<file path="src/rtl/mips_muldiv_pkg.sv">
// Shared types and encodings for the HI/LO multiply/divide unit.
// Optional feature macro: MULDIV_MADD_EN (multiply-accumulate ops).
package mips_muldiv_pkg;

    // Operation encodings as seen on the op port
    localparam logic [3:0] OpEncMult  = 4'h0;
    localparam logic [3:0] OpEncMultu = 4'h1;
    localparam logic [3:0] OpEncDiv   = 4'h2;
    localparam logic [3:0] OpEncDivu  = 4'h3;
    localparam logic [3:0] OpEncMthi  = 4'h4;
    localparam logic [3:0] OpEncMtlo  = 4'h5;
    localparam logic [3:0] OpEncMadd  = 4'h6;
    localparam logic [3:0] OpEncMaddu = 4'h7;
    localparam logic [3:0] OpEncMsub  = 4'h8;
    localparam logic [3:0] OpEncMsubu = 4'h9;

    // Divider iteration counter width for the default 32-bit datapath
    localparam int unsigned DIV_CNT_W = $clog2(32 + 1);

    typedef enum logic [3:0] {
        OpMult  = OpEncMult,
        OpMultu = OpEncMultu,
        OpDiv   = OpEncDiv,
        OpDivu  = OpEncDivu,
        OpMthi  = OpEncMthi,
        OpMtlo  = OpEncMtlo,
        OpMadd  = OpEncMadd,
        OpMaddu = OpEncMaddu,
        OpMsub  = OpEncMsub,
        OpMsubu = OpEncMsubu
    } muldiv_op_t;

    typedef enum logic [1:0] {
        StIdle   = 2'd0,
        StMul    = 2'd1,
        StDiv    = 2'd2,
        StDivFix = 2'd3
    } muldiv_state_t;

endpackage

</file>
<file path="src/rtl/mips_muldiv_unit_div.sv">
// Restoring magnitude divider: loads on start, then one quotient bit per
// enabled cycle for WIDTH cycles. last is high during the final iteration.
module mips_div_iter #(
    parameter int unsigned WIDTH = 32
) (
    input  logic             clk,
    input  logic             reset,
    input  logic             enable,
    input  logic             start,
    input  logic [WIDTH-1:0] dividend,
    input  logic [WIDTH-1:0] divisor,
    output logic             last,
    output logic [WIDTH-1:0] quotient,
    output logic [WIDTH-1:0] remainder
);
    localparam int unsigned CntW = $clog2(WIDTH + 1);
    localparam logic [CntW-1:0] CntLast = CntW'(WIDTH - 1);

    logic             active_q;
    logic [CntW-1:0]  cnt_q;
    logic [WIDTH-1:0] rem_q, quot_q, dvs_q;
    logic [WIDTH:0]   shifted;
    logic [WIDTH-1:0] diff;
    logic             fits;

    // Partial remainder with the next dividend bit shifted in, and trial subtract
    always_comb begin
        shifted = {rem_q, quot_q[WIDTH-1]};
        fits    = shifted >= {1'b0, dvs_q};
        // Modular subtract is exact whenever fits is set (result < divisor)
        diff    = shifted[WIDTH-1:0] - dvs_q;
    end

    assign last      = active_q && (cnt_q == CntLast);
    assign quotient  = quot_q;
    assign remainder = rem_q;

    // Iteration state; a zero divisor naturally yields all-ones and the dividend
    always_ff @(posedge clk or negedge reset) begin
        if (!reset) begin
            active_q <= 1'b0;
            cnt_q    <= '0;
            rem_q    <= '0;
            quot_q   <= '0;
            dvs_q    <= '0;
        end else if (enable) begin
            if (start) begin
                active_q <= 1'b1;
                cnt_q    <= '0;
                rem_q    <= '0;
                quot_q   <= dividend;
                dvs_q    <= divisor;
            end else if (active_q) begin
                rem_q    <= fits ? diff : shifted[WIDTH-1:0];
                quot_q   <= {quot_q[WIDTH-2:0], fits};
                cnt_q    <= cnt_q + CntW'(1);
                if (last) active_q <= 1'b0;
            end
        end
    end

endmodule

</file>
<file path="src/rtl/mips_muldiv_unit.sv">
// HI/LO multiply/divide unit: pipelined multiply, iterative divide, MTHI/MTLO.
// Optional feature macro: MULDIV_MADD_EN enables MADD/MADDU/MSUB/MSUBU;
// without it those encodings are ignored.
import mips_muldiv_pkg::*;

module mips_muldiv_unit #(
    parameter int unsigned WIDTH      = 32,
    parameter int unsigned MUL_STAGES = 2
) (
    input  logic             clk,
    input  logic             reset,
    input  logic             clk_enable,
    input  logic             start,
    input  muldiv_op_t       op,
    input  logic [WIDTH-1:0] rs_val,
    input  logic [WIDTH-1:0] rt_val,
    output logic             busy,
    output logic             done,
    output logic [WIDTH-1:0] hi,
    output logic [WIDTH-1:0] lo
);
    localparam int unsigned PW = 2 * WIDTH;
    localparam logic [2:0] MulLastCnt = 3'(MUL_STAGES - 1);

    muldiv_state_t    state_q, state_d;
    logic [WIDTH-1:0] hi_q, hi_d, lo_q, lo_d;
    logic             done_q, done_d;
    logic             issue;
    logic             op_mul, op_div, op_signed, op_mthi, op_mtlo;
    logic [2:0]       mul_cnt_q;
    logic             mul_last;
    logic [PW-1:0]    rs_ext, rt_ext, product, mul_res, mul_wr;
    logic [PW-1:0]    mul_pipe_q [MUL_STAGES];
    logic [WIDTH-1:0] rs_mag, rt_mag;
    logic             div_last;
    logic [WIDTH-1:0] div_quot, div_rem;
    logic             div_neg_quot_q, div_neg_rem_q, div_zero_q;
    logic [WIDTH-1:0] div_rs_q;
`ifdef MULDIV_MADD_EN
    logic             op_acc, op_sub;
    logic             acc_q, sub_q;
`endif

    // Op decode
    always_comb begin
        op_mul    = 1'b0;
        op_div    = 1'b0;
        op_signed = 1'b0;
        op_mthi   = 1'b0;
        op_mtlo   = 1'b0;
`ifdef MULDIV_MADD_EN
        op_acc    = 1'b0;
        op_sub    = 1'b0;
`endif
        case (op)
            OpMult:  begin op_mul = 1'b1; op_signed = 1'b1; end
            OpMultu: op_mul = 1'b1;
            OpDiv:   begin op_div = 1'b1; op_signed = 1'b1; end
            OpDivu:  op_div = 1'b1;
            OpMthi:  op_mthi = 1'b1;
            OpMtlo:  op_mtlo = 1'b1;
`ifdef MULDIV_MADD_EN
            OpMadd:  begin op_mul = 1'b1; op_signed = 1'b1; op_acc = 1'b1; end
            OpMaddu: begin op_mul = 1'b1; op_acc = 1'b1; end
            OpMsub:  begin op_mul = 1'b1; op_signed = 1'b1; op_acc = 1'b1; op_sub = 1'b1; end
            OpMsubu: begin op_mul = 1'b1; op_acc = 1'b1; op_sub = 1'b1; end
`endif
            default: ;
        endcase
    end

    assign issue = start && (state_q == StIdle);

    // Operand conditioning: sign/zero extension for multiply, magnitudes for divide
    always_comb begin
        rs_ext  = {{WIDTH{op_signed & rs_val[WIDTH-1]}}, rs_val};
        rt_ext  = {{WIDTH{op_signed & rt_val[WIDTH-1]}}, rt_val};
        product = rs_ext * rt_ext;
        rs_mag  = (op_signed && rs_val[WIDTH-1]) ? -rs_val : rs_val;
        rt_mag  = (op_signed && rt_val[WIDTH-1]) ? -rt_val : rt_val;
    end

    assign mul_res = mul_pipe_q[MUL_STAGES-1];

`ifdef MULDIV_MADD_EN
    // Accumulate ops take one extra cycle after the product settles
    assign mul_last = (state_q == StMul) && (mul_cnt_q == MulLastCnt + 3'(acc_q));
    assign mul_wr   = !acc_q ? mul_res :
                      sub_q  ? ({hi_q, lo_q} - mul_res) : ({hi_q, lo_q} + mul_res);
`else
    assign mul_last = (state_q == StMul) && (mul_cnt_q == MulLastCnt);
    assign mul_wr   = mul_res;
`endif

    mips_div_iter #(
        .WIDTH(WIDTH)
    ) u_div (
        .clk       (clk),
        .reset     (reset),
        .enable    (clk_enable),
        .start     (issue && op_div),
        .dividend  (rs_mag),
        .divisor   (rt_mag),
        .last      (div_last),
        .quotient  (div_quot),
        .remainder (div_rem)
    );

    // Next state and HI/LO write selection; HI/LO only change on completion
    always_comb begin
        state_d = state_q;
        hi_d    = hi_q;
        lo_d    = lo_q;
        done_d  = 1'b0;
        unique case (state_q)
            StIdle: begin
                if (issue) begin
                    if (op_mul) begin
                        state_d = StMul;
                    end else if (op_div) begin
                        state_d = StDiv;
                    end else if (op_mthi) begin
                        hi_d   = rs_val;
                        done_d = 1'b1;
                    end else if (op_mtlo) begin
                        lo_d   = rs_val;
                        done_d = 1'b1;
                    end
                end
            end
            StMul: begin
                if (mul_last) begin
                    state_d      = StIdle;
                    {hi_d, lo_d} = mul_wr;
                    done_d       = 1'b1;
                end
            end
            StDiv: begin
                if (div_last) state_d = StDivFix;
            end
            StDivFix: begin
                state_d = StIdle;
                done_d  = 1'b1;
                if (div_zero_q) begin
                    lo_d = '1;
                    hi_d = div_rs_q;
                end else begin
                    // MIN / -1 wraps back to MIN here, remainder is 0
                    lo_d = div_neg_quot_q ? -div_quot : div_quot;
                    hi_d = div_neg_rem_q ? -div_rem : div_rem;
                end
            end
            default: state_d = StIdle;
        endcase
    end

    // Control state, HI/LO, and per-op latched attributes
    always_ff @(posedge clk or negedge reset) begin
        if (!reset) begin
            state_q        <= StIdle;
            hi_q           <= '0;
            lo_q           <= '0;
            done_q         <= 1'b0;
            mul_cnt_q      <= '0;
            div_neg_quot_q <= 1'b0;
            div_neg_rem_q  <= 1'b0;
            div_zero_q     <= 1'b0;
            div_rs_q       <= '0;
`ifdef MULDIV_MADD_EN
            acc_q          <= 1'b0;
            sub_q          <= 1'b0;
`endif
        end else if (clk_enable) begin
            state_q <= state_d;
            hi_q    <= hi_d;
            lo_q    <= lo_d;
            done_q  <= done_d;
            if (issue && op_mul) begin
                mul_cnt_q <= '0;
`ifdef MULDIV_MADD_EN
                acc_q     <= op_acc;
                sub_q     <= op_sub;
`endif
            end else if (state_q == StMul) begin
                mul_cnt_q <= mul_cnt_q + 3'd1;
            end
            if (issue && op_div) begin
                div_neg_quot_q <= op_signed && (rs_val[WIDTH-1] ^ rt_val[WIDTH-1]);
                div_neg_rem_q  <= op_signed && rs_val[WIDTH-1];
                div_zero_q     <= (rt_val == '0);
                div_rs_q       <= rs_val;
            end
        end
    end

    // Multiply pipe: product enters at issue and ripples toward the last stage
    always_ff @(posedge clk or negedge reset) begin
        if (!reset) begin
            for (int i = 0; i < int'(MUL_STAGES); i++) mul_pipe_q[i] <= '0;
        end else if (clk_enable) begin
            if (issue && op_mul) mul_pipe_q[0] <= product;
            for (int i = 1; i < int'(MUL_STAGES); i++) mul_pipe_q[i] <= mul_pipe_q[i-1];
        end
    end

    assign busy = (state_q != StIdle);
    // A completion seen during a freeze is presented on the next enabled cycle
    assign done = done_q && clk_enable;
    assign hi   = hi_q;
    assign lo   = lo_q;

endmodule

</file>
<file path="config.mk">
export PLATFORM = ihp-sg13g2
export DESIGN_NAME = mips_muldiv_unit
export DESIGN_NICKNAME = d
export VERILOG_FILES = /design/src/rtl/mips_muldiv_pkg.sv /design/src/rtl/mips_muldiv_unit_div.sv /design/src/rtl/mips_muldiv_unit.sv
export SDC_FILE = /design/constraint.sdc
export NUM_CORES = 2
export LEC_CHECK = 0
export ABC_AREA = 1
export BUFFER_PORTS_ARGS = -buffer_cell sg13g2_buf_2
export CAP_MARGIN = 40
export CORE_MARGIN = 25
export CORE_UTILIZATION = 56
export CTS_CLUSTER_DIAMETER = 120
export DETAILED_ROUTE_END_ITERATION = 12
export GPL_ROUTABILITY_DRIVEN = 0
export PLACE_DENSITY = 0.7
export SYNTH_ARGS = -nofsm -noshare
export SYNTH_HDL_FRONTEND = slang
export SYNTH_SLANG_ARGS = --single-unit
export TNS_END_PERCENT = 20
</file>
<file path="constraint.sdc">
create_clock -name clk -period 11.8 [get_ports clk]
set_clock_uncertainty 0.05 [all_clocks]
set_input_delay 0.59 -clock clk [delete_from_list [all_inputs] [get_ports clk]]
set_output_delay 0.59 -clock clk [all_outputs]
set_load 0.01 [all_outputs]
</file>
-- After elaboration in Yosys (flattened, before gate mapping)
Index checks and enable logic that the tools add are counted.
- flip-flop bits (word level): 336
- word-level logic and storage cells: 122
- bits of input ports: 72
- output and inout port bits: 66
- reduce and logical (&&, ||, !) cells: 26
- multiplexer cells: 49
- bitwise logic cells: 3
- equality and inequality tests: 19
- multipliers: 1
- $add $sub $neg: 7
- order comparisons: 1
- operator list (cell ; count):
    32-bit 2-to-1 mux ; 22
    32-bit case mux with 3 select lines ; 2
    32-bit negation ; 4
    33-bit by 33-bit multiplier with 64-bit output ; 1
    33-bit by 32-bit greater-or-equal comparator with 1-bit output ; 1
    32-bit logical NOT ; 1
    32-bit subtractor ; 1
    2-bit != test (second input constant) ; 8
    1-bit 2-to-1 mux ; 14
    6-bit 2-to-1 mux ; 2
    2-bit 2-to-1 mux ; 5
    1-bit logical AND ; 9
    4-bit by 2-bit equality test with 1-bit output (second input constant) ; 2
    4-bit by 3-bit equality test with 1-bit output (second input constant) ; 2
    2-bit case mux with 4 select lines ; 1
    2-bit AND reduction ; 4
    8-bit AND reduction ; 1
    7-bit AND reduction ; 1
    6-bit by 1-bit adder with 6-bit output (second input constant) ; 1
    6-bit by 5-bit equality test with 1-bit output (second input constant) ; 1
    3-bit 2-to-1 mux ; 2
    2-bit nonzero test ; 3
    2-bit OR reduction ; 3
    5-bit AND reduction ; 1
    other kinds (12) ; 14

-- Longest topological paths before layout
- depth after elaboration: 8
- mapped depth: 81
- depth with buffers taken out: 77

-- Modules after synthesis
Synthesis repeated with hierarchy kept, for this count alone.
- cells, all modules: 10355
- area, all modules: 114698.2 um^2
- modules (own cells, without submodules) (module ; cells each ; instances ; area an instance (um^2)):
    mips_muldiv_unit ; 9578 ; 1 ; 103539.8
    mips_div_iter ; 777 ; 1 ; 11158.5

-- Least setup slack after synthesis
OpenSTA, ideal clock, no wires.
- kind: input to register
- start point: in rs_val[7]
- end point: reg mul_pipe_q[127] in the netlist's numbering
- required time: 11632 ps
- data arrival time: 4857 ps
- library setup time: 118 ps
- path slack: 6775 ps
- cell stages on the path: 59
- cells stage by stage: buf_8 buf_8 buf_4 nand2_1 xor2_1 xnor2_1 xor2_1 a21oi_1 xnor2_1 xnor2_1 xor2_1 xnor2_1 xor2_1 xor2_1 xor2_1 xor2_1 xor2_1 xor2_1 [23 not listed] nand2_2 nand2_2 nand2_2 nand2_2 nand2_2 nand2_2 nand2_2 nand2_2 nand2b_2 nand2_2 nand2b_2 nand2_2 nand2_2 nand2_2 nand2_2 nand2_1 nand3_1 nand2_1
- cells in the longest elaborated chain, start to end: 1
- RTL lines (item ; line ; source):
    start, declared ; mips_muldiv_unit.sv:15 ; input logic [WIDTH-1:0] rs_val,
    33-bit by 33-bit multiplier with 64-bit output ; mips_muldiv_unit.sv:78 ; product = rs_ext * rt_ext;
    end, declared ; mips_muldiv_unit.sv:33 ; logic [PW-1:0] mul_pipe_q [MUL_STAGES];
Every way passes these cells.
A chain may end at the register's enable or synchronous reset.

-- Worst setup path in the final report
- start point: in op[2]
- end point: reg mul_pipe_q[127] in the netlist's numbering
- cells in the longest elaborated chain, start to end: 5
- RTL lines (item ; line ; source):
    start, declared ; mips_muldiv_unit.sv:14 ; input muldiv_op_t op,
    4-bit by 2-bit equality test with 1-bit output, or another cell as far along ; mips_muldiv_unit.sv:55 ; case (op)
    2-bit OR reduction (no line) ; -- ;
    1-bit 2-to-1 mux ; mips_muldiv_unit.sv:55 ;
    1-bit AND, or another cell as far along ; mips_muldiv_unit.sv:76 ; rs_ext = {{WIDTH{op_signed & rs_val[WIDTH-1]}}, rs_val};
    33-bit by 33-bit multiplier with 64-bit output or 2-bit AND reduction (tied branches) ; -- ;
Parallel ways exist; a longest one is shown, timed or not.

==> results.py <==
metrics = {
    "yosys": {
        "syn_inst": 10100,
        "ys_warn_count": 1,
        "synth_comb_area_leader": "simple AND/OR/NAND/NOR gates",
        "ys.flop_type": "dfrbpq_1",
        "syn-cell-area_um2": 112000,
        "synth_top_area_share_pct": 16.2,
        "ys_types": 36,
        "synth_mux_area_share_pct": 0.969,
        "synthTopCellsByArea": "xor2_1 (16%), dfrbpq_1 (15%), xnor2_1 (12%)",
        "yosys.area_share.simple_pct": 28.8,
        "synth_compound_area_share_pct": 16.5,
        "yosysMostFrequentCell": "nand2_1",
        "synth_top_area_cell": "xor2_1",
        "ys_ff_latch": 336,
        "synthTopCellsByCount": "nand2_1 (1707), xor2_1 (1253), inv_1 (1014)",
        "yosysSeqAreaShare_pct": 14.6,
        "postSynthAreaPerCell_um2": 11.1,
        "synth_nets": 10200,
        "synth-xor-area-share_pct": 28.2,
    },
    "routing": {
        "wl_metal2_um": 132000,
        "ant_nets": 0,
        "metal3_length_um": 115000,
        "viasPerCell": 6.14,
        "routedWlPerCell_um": 25.8,
        "drt_wl_total_um": 266000,
        "dr.pass1.iters": 7,
        "drc": 0,
        "first_iter_violations": 4346,
        "wl_metal4_um": 18100,
        "via_count": 63200,
    },
    "setup_path": {
        "startpoint": "op[2]",
        "r2r-start": "u_div.remainder[0]$_DFFE_PN0P_",
        "cp_common_cell": "xor2_1",
        "reg2reg_slack_ps": 5910,
        "critPathCaptureType": "flop",
        "cp_slowest_stage_delay_ps": 450,
        "crit_fanout": 8,
        "crit_type": "in -> reg",
        "required_ps": 11910,
        "cp_slowest_cell": "nor2_1",
        "startpoint_type": "input port",
        "critPathArrivalTime_ps": 6620,
    },
    "sta": {
        "fin_tns_setup_ps": 0,
        "min_period_ps": 6500,
        "rsz0062_at_grt": "false",
        "hold_viol": 0,
        "slew_violations": 0,
        "drv_fanout": 0,
        "slew_headroom_pct": 73.9,
        "fmaxAchievable_ghz": 0.154,
        "worstMarginPinSlew_ps": 654,
        "finalCritPeriodShare_pct": 55.1,
        "setup_violations": 0,
    },
    "floorplan": {
        "dieHeight_um": 498,
        "num_io_pins": 138,
        "fp.dieW_um": 498,
        "rows": 118,
        "dieArea_um2": 248000,
        "tap_cells": 0,
        "initial_core_util_pct": 56.3,
        "core_um2": 200000,
    },
    "clocking": {
        "tritoncts": "built",
        "cts.repair.resized": 0,
        "cts-root-buf": "buf_16",
        "clk_latency_ps": 290,
        "cts_setup_buffers": 0,
        "clk_pin_slew_ps": 20,
        "cts.htree.levels": 3,
        "postCtsHoldBufs": 0,
        "clockBufferDepth": 3,
        "cts_num_sinks": 336,
        "numCtsBuffers": 52,
    },
    "global_routing": {
        "grt_pass1_vias": 59500,
        "grt_max_degree": 9,
        "grt_pass1_wl_um": 403000,
        "grt.total_usage_pct": 13.3,
        "gr-total-overflow": 0,
        "antenna_found_initial": 1,
    },
    "finish": {
        "insertedDiodeCount": 0,
        "nNetsFinal": 10400,
        "syn_to_final_growth_pct": 1.46,
        "drive_gt1_share_pct": 3.98,
        "fillerInstances": 11800,
    },
    "run": {
        "drv_cap": 0,
    },
    "placed_design": {
        "dp_hpwl_um": 229000,
        "port_buffers": 137,
    },
    "hold_path": {
        "worstHoldStart": "mul_pipe_q[81]$_DFFE_PN0P_",
        "hp-class": "reg -> reg",
    },
    "run_status": {
        "outcome": "complete, no violations",
    },
}
## path summary, 6_finish.rpt
check,end,cells past startpoint
max in group asynchronous,mul_pipe_q[95]$_DFFE_PN0P_,7
min in group asynchronous,mul_pipe_q[64]$_DFFE_PN0P_,1
min,mul_pipe_q[81]$_DFFE_PN0P_,2
min reg2reg,mul_pipe_q[81]$_DFFE_PN0P_,2
max,mul_pipe_q[127]$_DFFE_PN0P_,41
max reg2reg,u_div.remainder[8]$_DFFE_PN0P_,50
## per-stage QoR
stage	area, µm²	instances	setup WS [ps]	hold slack [ps]	utilization, %
after floorplan	112000	10100	6780	218	-
after global placement	111000	10200	5140	231	55.8
after detailed placement	111000	10200	5060	232	55.8
after CTS	114000	10300	5390	244	57.2
after global routing	114000	10300	4650	257	57.2
final	114000	10300	5300	239	57.2
## sequential cells by signal (all words and copies together), names as in the netlist
register,cells
u_div.quotient,32
done_q,1
mul_cnt_q,3
u_div.cnt_q,6
u_div.remainder,32
lo,32
div_zero_q,1
div_rs_q,32
div_neg_quot_q,1
state_q,2
mul_pipe_q,64
hi,32
div_neg_rem_q,1
u_div.active_q,1
mul_res,64
u_div.dvs_q,32
## metal layers
layer / track usage [%] / share of wire [%] / vias up
Metal5: 0 / 0.12 / -
Metal4: 0.839 / 6.8 / 33
Metal1: - / - / 32200
Metal2: 32.1 / 50 / 28700
Metal3: 21.4 / 43 / 2244
## placed cells by master (no fill, tap or decap), drive strengths merged, types with 2 or more instances in the layout
master,n
a21o,286
a21oi,826
a221oi,49
a22oi,154
and2,342
and3,2
buf,763
dfrbpq,336
inv,1043
mux2,60
nand2,1863
nand2b,304
nand3,326
nand3b,25
nand4,6
nor2,904
nor2b,205
nor3,45
o21ai,558
or2,18
xnor2,934
xor2,1253
## worst max-delay path: cells and delay by family
kind | cells | cell delay (ps)
and+or+nand+nor | 20 | 2700
xor gates and xnor gates | 9 | 1670
buffers and inverters | 11 | 1560
AOI/OAI and AO/OA | 1 | 80
## area by class of cell
cell class                      count  area, µm²  area share [%]
Inverter                         1041       5730            5.02
Clock buffer                       58       2630            2.31
Multi-Input combinational cell   8161      83900            73.5
Timing Repair Buffer              705       5370            4.70
Clock inverter                      2       12.7          0.0111
Sequential cell                   336      16500            14.4
## kinds of logic (layout without fill, tap and decap cells)
family,count (synthesis),in the layout
simple gates,4041,4041
xor+xnor,2187,2187
compound gates,1873,1873
buf+inv,1609,1806
flops,336,336
mux,60,60
Power is not shown: default switching activity piles up to over one toggle a cycle in this logic, so the estimate is an artifact.
